## config.mk

```make
export PLATFORM = asap7
export DESIGN_NAME = memory_arbiter_flat
export DESIGN_NICKNAME = d
export VERILOG_FILES = /design/src/rtl/cpu_types_pkg.sv /design/src/rtl/memory_arbiter_if.sv /design/src/rtl/memory_arbiter.sv /design/src/flat_wrapper.sv
export SDC_FILE = /design/constraint.sdc
export NUM_CORES = 1
export LEC_CHECK = 0
export BUFFER_PORTS_ARGS = -buffer_cell BUFx2_ASAP7_75t_R
export CAP_MARGIN = 40
export CORE_ASPECT_RATIO = 0.5
export CORE_MARGIN = 2.5
export CORE_UTILIZATION = 43
export CORNER = TC
export DETAILED_ROUTE_END_ITERATION = 10
export PLACE_DENSITY = 0.84
export SLEW_MARGIN = 20
export SYNTH_ARGS = -nofsm -noshare
export SYNTH_HDL_FRONTEND = slang
export SYNTH_SLANG_ARGS = --single-unit
```

## constraint.sdc

```tcl
# times in ps, capacitances in fF
create_clock -name CLK -period 305 [get_ports CLK]
set_input_delay 15.25 -clock CLK [delete_from_list [all_inputs] [get_ports CLK]]
set_output_delay 15.25 -clock CLK [all_outputs]
set_load 1 [all_outputs]
```

## src/rtl/cpu_types_pkg.sv

```systemverilog
// Shared CPU types: RAM word and handshake state, plus the memory arbiter's
// grant state and port identifiers.
package cpu_types_pkg;

    typedef logic [31:0] word_t;

    typedef enum logic [1:0] {
        FREE,
        BUSY,
        ACCESS,
        ERROR
    } ramstate_t;

    typedef enum logic [1:0] {
        IDLE,
        IGNT,
        DGNT
    } arb_state_t;

    typedef enum logic {
        PORT_I,
        PORT_D
    } arb_port_t;

endpackage

```

## src/rtl/memory_arbiter_if.sv

```systemverilog
// Bus bundle between the core's fetch/data ports, the memory arbiter and the RAM.
//   slave  : arbiter view (takes requests and RAM status, drives waits/loads/RAM)
//   master : requester + RAM view (drives requests and RAM status)
interface memory_arbiter_if;
    import cpu_types_pkg::*;

    // Instruction port
    logic      iREN;
    word_t     iaddr;
    logic      iwait;
    word_t     iload;
    // Data port
    logic      dREN;
    logic      dWEN;
    word_t     daddr;
    word_t     dstore;
    logic      dwait;
    word_t     dload;
    // RAM side
    logic      ramREN;
    logic      ramWEN;
    word_t     ramaddr;
    word_t     ramstore;
    word_t     ramload;
    ramstate_t ramstate;
    // Error reporting
    logic      err;
    word_t     err_addr;
    logic      err_clr;

    modport slave (
        input  iREN, iaddr, dREN, dWEN, daddr, dstore, ramload, ramstate, err_clr,
        output iwait, iload, dwait, dload, ramREN, ramWEN, ramaddr, ramstore, err, err_addr
    );

    modport master (
        output iREN, iaddr, dREN, dWEN, daddr, dstore, ramload, ramstate, err_clr,
        input  iwait, iload, dwait, dload, ramREN, ramWEN, ramaddr, ramstore, err, err_addr
    );

endinterface

```

## src/rtl/memory_arbiter.sv

```systemverilog
// Sequential arbiter sharing one single-port RAM between the instruction-fetch
// and data ports. One access is granted at a time and held until the RAM
// answers ACCESS/ERROR or the cycle timeout expires; ties alternate ports.
// Ports:
//   CLK  : rising-edge clock
//   RST  : asynchronous active-high reset
//   bus  : memory_arbiter_if.slave (requests, waits/loads, RAM bus, err flags)
module memory_arbiter
    import cpu_types_pkg::*;
#(
    parameter int unsigned TIMEOUT = 15,
    parameter word_t       BADWORD = 32'hBAD1BAD1
) (
    input logic             CLK,
    input logic             RST,
    memory_arbiter_if.slave bus
);

    localparam int unsigned CntW = $clog2(TIMEOUT + 1);
    typedef logic [CntW-1:0] cnt_t;
    localparam cnt_t CntMax = cnt_t'(TIMEOUT);

    arb_state_t state_q, state_d;
    arb_port_t  last_q, last_d;
    cnt_t       cnt_q, cnt_d;
    logic       err_q, err_d;
    word_t      err_addr_q, err_addr_d;

    logic  d_req, i_req, g_req;
    logic  hit, done, fail;
    word_t g_addr;

    // A simultaneous read+write on the data port counts as a write request.
    assign d_req  = bus.dREN | bus.dWEN;
    assign i_req  = bus.iREN;
    assign g_req  = (state_q == DGNT) ? d_req : ((state_q == IGNT) ? i_req : 1'b0);
    assign g_addr = (state_q == DGNT) ? bus.daddr : bus.iaddr;
    assign hit    = (bus.ramstate == ACCESS);
    // Done only while the granted port still requests; a dropped request aborts.
    assign done   = g_req & (hit | (bus.ramstate == ERROR) | (cnt_q == CntMax));
    // ACCESS wins if it lands on the timeout cycle.
    assign fail   = done & ~hit;

    always_ff @(posedge CLK or posedge RST) begin
        if (RST) begin
            state_q    <= IDLE;
            last_q     <= PORT_I;
            cnt_q      <= '0;
            err_q      <= 1'b0;
            err_addr_q <= '0;
        end else begin
            state_q    <= state_d;
            last_q     <= last_d;
            cnt_q      <= cnt_d;
            err_q      <= err_d;
            err_addr_q <= err_addr_d;
        end
    end

    always_comb begin : next_state
        state_d    = state_q;
        last_d     = last_q;
        cnt_d      = cnt_q;
        err_d      = err_q;
        err_addr_d = err_addr_q;

        unique case (state_q)
            IDLE: begin
                cnt_d = '0;
                if (d_req && (!i_req || last_q == PORT_I)) begin
                    state_d = DGNT;
                end else if (i_req) begin
                    state_d = IGNT;
                end
            end
            IGNT, DGNT: begin
                if (!g_req) begin
                    state_d = IDLE;
                end else if (done) begin
                    state_d = IDLE;
                    last_d  = (state_q == DGNT) ? PORT_D : PORT_I;
                end else if (cnt_q != CntMax) begin
                    cnt_d = cnt_q + 1'b1;
                end
            end
            default: state_d = IDLE;
        endcase

        if (bus.err_clr) begin
            err_d      = 1'b0;
            err_addr_d = '0;
        end
        // A new failure overrides a same-cycle clear; only the first failure is kept.
        if (fail) begin
            err_d = 1'b1;
            if (!err_q || bus.err_clr) begin
                err_addr_d = g_addr;
            end
        end
    end

    always_comb begin : outputs
        bus.ramREN   = 1'b0;
        bus.ramWEN   = 1'b0;
        bus.ramaddr  = '0;
        bus.ramstore = '0;
        bus.iwait    = i_req;
        bus.dwait    = d_req;
        bus.iload    = '0;
        bus.dload    = '0;
        bus.err      = err_q;
        bus.err_addr = err_addr_q;

        unique case (state_q)
            IGNT: begin
                bus.ramREN  = 1'b1;
                bus.ramaddr = bus.iaddr;
                if (done) begin
                    bus.iwait = 1'b0;
                    bus.iload = fail ? BADWORD : bus.ramload;
                end
            end
            DGNT: begin
                bus.ramaddr  = bus.daddr;
                bus.ramstore = bus.dstore;
                bus.ramWEN   = bus.dWEN;
                bus.ramREN   = bus.dREN & ~bus.dWEN;
                if (done) begin
                    bus.dwait = 1'b0;
                    bus.dload = fail ? BADWORD : bus.ramload;
                end
            end
            default: ;
        endcase
    end

endmodule

```

## src/flat_wrapper.sv

```systemverilog
// flat-port wrapper written by rule: the top's interface ports become plain ports
module memory_arbiter_flat import cpu_types_pkg::*;
#(
    parameter int unsigned TIMEOUT = 15,
    parameter word_t       BADWORD = 32'hBAD1BAD1
)
  (CLK, RST, bus_iREN, bus_iaddr, bus_dREN, bus_dWEN, bus_daddr, bus_dstore, bus_ramload, bus_ramstate, bus_err_clr, bus_iwait, bus_iload, bus_dwait, bus_dload, bus_ramREN, bus_ramWEN, bus_ramaddr, bus_ramstore, bus_err, bus_err_addr);
  memory_arbiter_if bus_i ();
  input logic CLK;
  input logic RST;
  input wire logic [$bits(bus_i.iREN)-1:0] bus_iREN;
  input wire logic [$bits(bus_i.iaddr)-1:0] bus_iaddr;
  input wire logic [$bits(bus_i.dREN)-1:0] bus_dREN;
  input wire logic [$bits(bus_i.dWEN)-1:0] bus_dWEN;
  input wire logic [$bits(bus_i.daddr)-1:0] bus_daddr;
  input wire logic [$bits(bus_i.dstore)-1:0] bus_dstore;
  input wire logic [$bits(bus_i.ramload)-1:0] bus_ramload;
  input wire logic [$bits(bus_i.ramstate)-1:0] bus_ramstate;
  input wire logic [$bits(bus_i.err_clr)-1:0] bus_err_clr;
  output wire logic [$bits(bus_i.iwait)-1:0] bus_iwait;
  output wire logic [$bits(bus_i.iload)-1:0] bus_iload;
  output wire logic [$bits(bus_i.dwait)-1:0] bus_dwait;
  output wire logic [$bits(bus_i.dload)-1:0] bus_dload;
  output wire logic [$bits(bus_i.ramREN)-1:0] bus_ramREN;
  output wire logic [$bits(bus_i.ramWEN)-1:0] bus_ramWEN;
  output wire logic [$bits(bus_i.ramaddr)-1:0] bus_ramaddr;
  output wire logic [$bits(bus_i.ramstore)-1:0] bus_ramstore;
  output wire logic [$bits(bus_i.err)-1:0] bus_err;
  output wire logic [$bits(bus_i.err_addr)-1:0] bus_err_addr;
  assign bus_i.iREN = bus_iREN;
  assign bus_i.iaddr = bus_iaddr;
  assign bus_i.dREN = bus_dREN;
  assign bus_i.dWEN = bus_dWEN;
  assign bus_i.daddr = bus_daddr;
  assign bus_i.dstore = bus_dstore;
  assign bus_i.ramload = bus_ramload;
  assign bus_i.ramstate = bus_ramstate;
  assign bus_i.err_clr = bus_err_clr;
  assign bus_iwait = bus_i.iwait;
  assign bus_iload = bus_i.iload;
  assign bus_dwait = bus_i.dwait;
  assign bus_dload = bus_i.dload;
  assign bus_ramREN = bus_i.ramREN;
  assign bus_ramWEN = bus_i.ramWEN;
  assign bus_ramaddr = bus_i.ramaddr;
  assign bus_ramstore = bus_i.ramstore;
  assign bus_err = bus_i.err;
  assign bus_err_addr = bus_i.err_addr;
  memory_arbiter #(.TIMEOUT(TIMEOUT), .BADWORD(BADWORD)) u_core (.CLK(CLK), .RST(RST), .bus(bus_i));
endmodule
```

==> results.yml <==
status:
  status: "complete, but fails checks"
  violations: "setup timing"
timing:
  tightestPinTransition_ps: 128
  hold_viol: 0
  maxSlewViolCount: 0
  rsz0062_at_grt: "true"
  setup-tns-final_ps: -1812
  finalClockSkew_ps: 4.15
  fmaxAchievable_mhz: 2980
  setup_viol: 98
  timing.final.ws_setup_ps: -31.0
  slew_headroom: 0.600
  period_share: 1.10
  post-route-min-period_ps: 336
yosys:
  yosys-top-cells-area: "DFFASRHQNx1 31%, AND3x1 15%, OAI21x1 8.9%, AOI21x1 8.2%, OA21x2 8.2%"
  ys_ff_latch: 40
  yosysTopAreaCell: "DFFASRHQNx1"
  syn_area_um2: 49.7
  synth_common_cells: "85 x AND3x1, 41 x INVx1, 40 x DFFASRHQNx1, 40 x OA21x2, 38 x OAI21x1"
  synthMostInstantiatedCell: "AND3x1"
  avgSynthCellArea_um2: 0.117
  async_flop_share: 1.00
  ys_types: 23
  ys_warn_count: 1
  yosysSeqAreaShare: 0.305
  postSynthCellCount: 423
  synth_top_area_share: 0.305
  synth_ff_type: "DFFASRHQNx1"
final_layout:
  fin_nets: 1002
  n_antenna_cell: 0
  finalCoreUtilization: 0.780
  fillers: 469
  area_growth_pct: 73.0
  drive_gt1_frac: 0.594
die:
  initial_utilization: 0.451
  ioPinCount: 301
  die_y_um: 12.6
  die_width_um: 20.2
  rows: 27
  dieArea_um2: 255
  core_um2: 110
cts:
  cts_tree: "done"
  cts.sinks: 40
  cts_root_buf: "BUFx4"
  clockBufferDepth: 2
  path_clk_slew_ps: 26
  numCtsBuffers: 5
  insertion_delay_ps: 58
  htreeDepth: 2
setup_path:
  path_class: "register to output pin"
  cp.required_ps: 290
  start_kind: "register"
  r2r_setup_slack_ps: -4
  end_kind: "output pin"
  crit_arrival_ps: 321
  crit_fanout: 8
drt:
  first_pass_iters: 4
  via_count: 6669
  final_antenna_net_count: 0
  dr_wl_m4_um: 534
  wl_per_cell_um: 2.88
  wl_m3_um: 1230
  m2Wirelength_um: 600
  vias_per_cell: 7.24
  drtIter0Drc: 255
  drc: 0
  drt-total-wl_um: 2650
global_route:
  grt_pass1_vias: 6181
  grt_pass1_wl_um: 3620
  grt_usage: 0.112
  grt_max_degree: 69
  grt_overflow: 0
placed_design:
  dp_hpwl_um: 1810
  place.gp.congestion: 0.594
  portBuffers: 300
power_and_ir_drop:
  leakagePower_nw: 86.5
  vdd_ir_drop_max_uv: 4460
  power_density_mw_per_mm2: 13000
job:
  maxCapViolations: 0
min_path:
  hold_class: "input pin to register"
cell type report:
class                           count  area, um2  share of cell area
Clock buffer                        6      0.685             0.00797
Multi-Input combinational cell    299       29.6               0.344
Inverter                           43       1.91              0.0222
Timing Repair Buffer              437       35.1               0.409
Tap cell                           54       1.57              0.0183
Tie cell                           40       1.75              0.0203
Clock inverter                      2      0.175             0.00203
Sequential cell                    40       15.2               0.176
per-layer routing:
metal,GRT usage,vias to the layer above,part of all wire
M3,0.227,842,0.46
M1,-,2324,-
M6,0,0,0
M5,0.0704,0,0.11
M4,0.0948,225,0.20
M7,0,-,0
M2,0.163,3278,0.23
registers in the layout, indices dropped and copies added, names as in the netlist:
name                 count
u_core.cnt_q             4
u_core.bus.err           1
u_core.state_q           2
u_core.last_q            1
u_core.bus.err_addr     32
worst max-delay path: stages, from the launching register on:
cell         delay, ps
DFFASRHQNx1         69
OR3x1               42
OAI21x1             22
AND4x2              55
BUFx6f              27
AND3x1              27
BUFx3               19
what timing repair did:
| action | CTS | global route |
|---|---|---|
| pin swaps | 31 | 18 |
| setup buffers | 5 | 13 |
| hold buffers | 99 | 0 |
| setup endpoints to repair | 131 | 164 |
| cloned | 4 | 5 |
| endpoints found under the hold margin | 58 | 0 |
| resized for setup | 88 | 25 |
placed cells by master (no fill, tap or decap), types with 13 or more instances in the layout:
cell type	n
BUFx2	335
AND3x1	82
BUFx3	78
INVx1	41
OA21x2	40
DFFASRHQNx1	40
TIEHIx1	40
OAI21x1	38
AO21x1	36
AOI21x1	35
OR3x1	34
BUFx6f	18
AND3x2	13
per-stage QoR:
stage	instances	total power (W)	hold slack [ps]	cell area, um2	worst slack [ps]
after floorplan	462	0.000644	17.6	51.4	41.9
after global placement	788	0.000865	40.2	72.9	23.8
after detailed placement	788	0.000871	40.2	72.9	16.3
after CTS	904	0.00106	3.67	83.7	-22.3
after global routing	921	0.00115	7.34	86.0	-35.8
final	921	0.00112	7.63	86.0	-31.0
worst paths after layout:
kind | from | to | depth (start not counted)
setup / recovery | u_core.cnt_q[0] | bus_dload[14] | 6
hold / removal | bus_daddr[10] | u_core.bus.err_addr[10] | 5
setup reg to reg | u_core.cnt_q[0] | u_core.bus.err_addr[25] | 9
hold reg to reg | u_core.last_q | u_core.last_q | 1
max in group asynchronous | RST | u_core.bus.err | 4
min in group asynchronous | RST | u_core.bus.err_addr[15] | 4
logic make-up (layout without fill, tap and decap cells):
| logic type | count (synthesis) | after routing | synth area share |
|---|---|---|---|
| flops | 40 | 40 | 0.305 |
| other cells | 1 | 40 | 0.000880 |
| compound gates | 153 | 154 | 0.326 |
| simple gates | 144 | 145 | 0.259 |
| buf+inv | 85 | 488 | 0.109 |
power breakdown:
group / switching, W / internal, W
clock: 0.0000567 / 0.0000441
combinational: 0.000413 / 0.000406
sequential: 0.0000294 / 0.000166
Note: power is estimated with default switching activity, not from simulation.
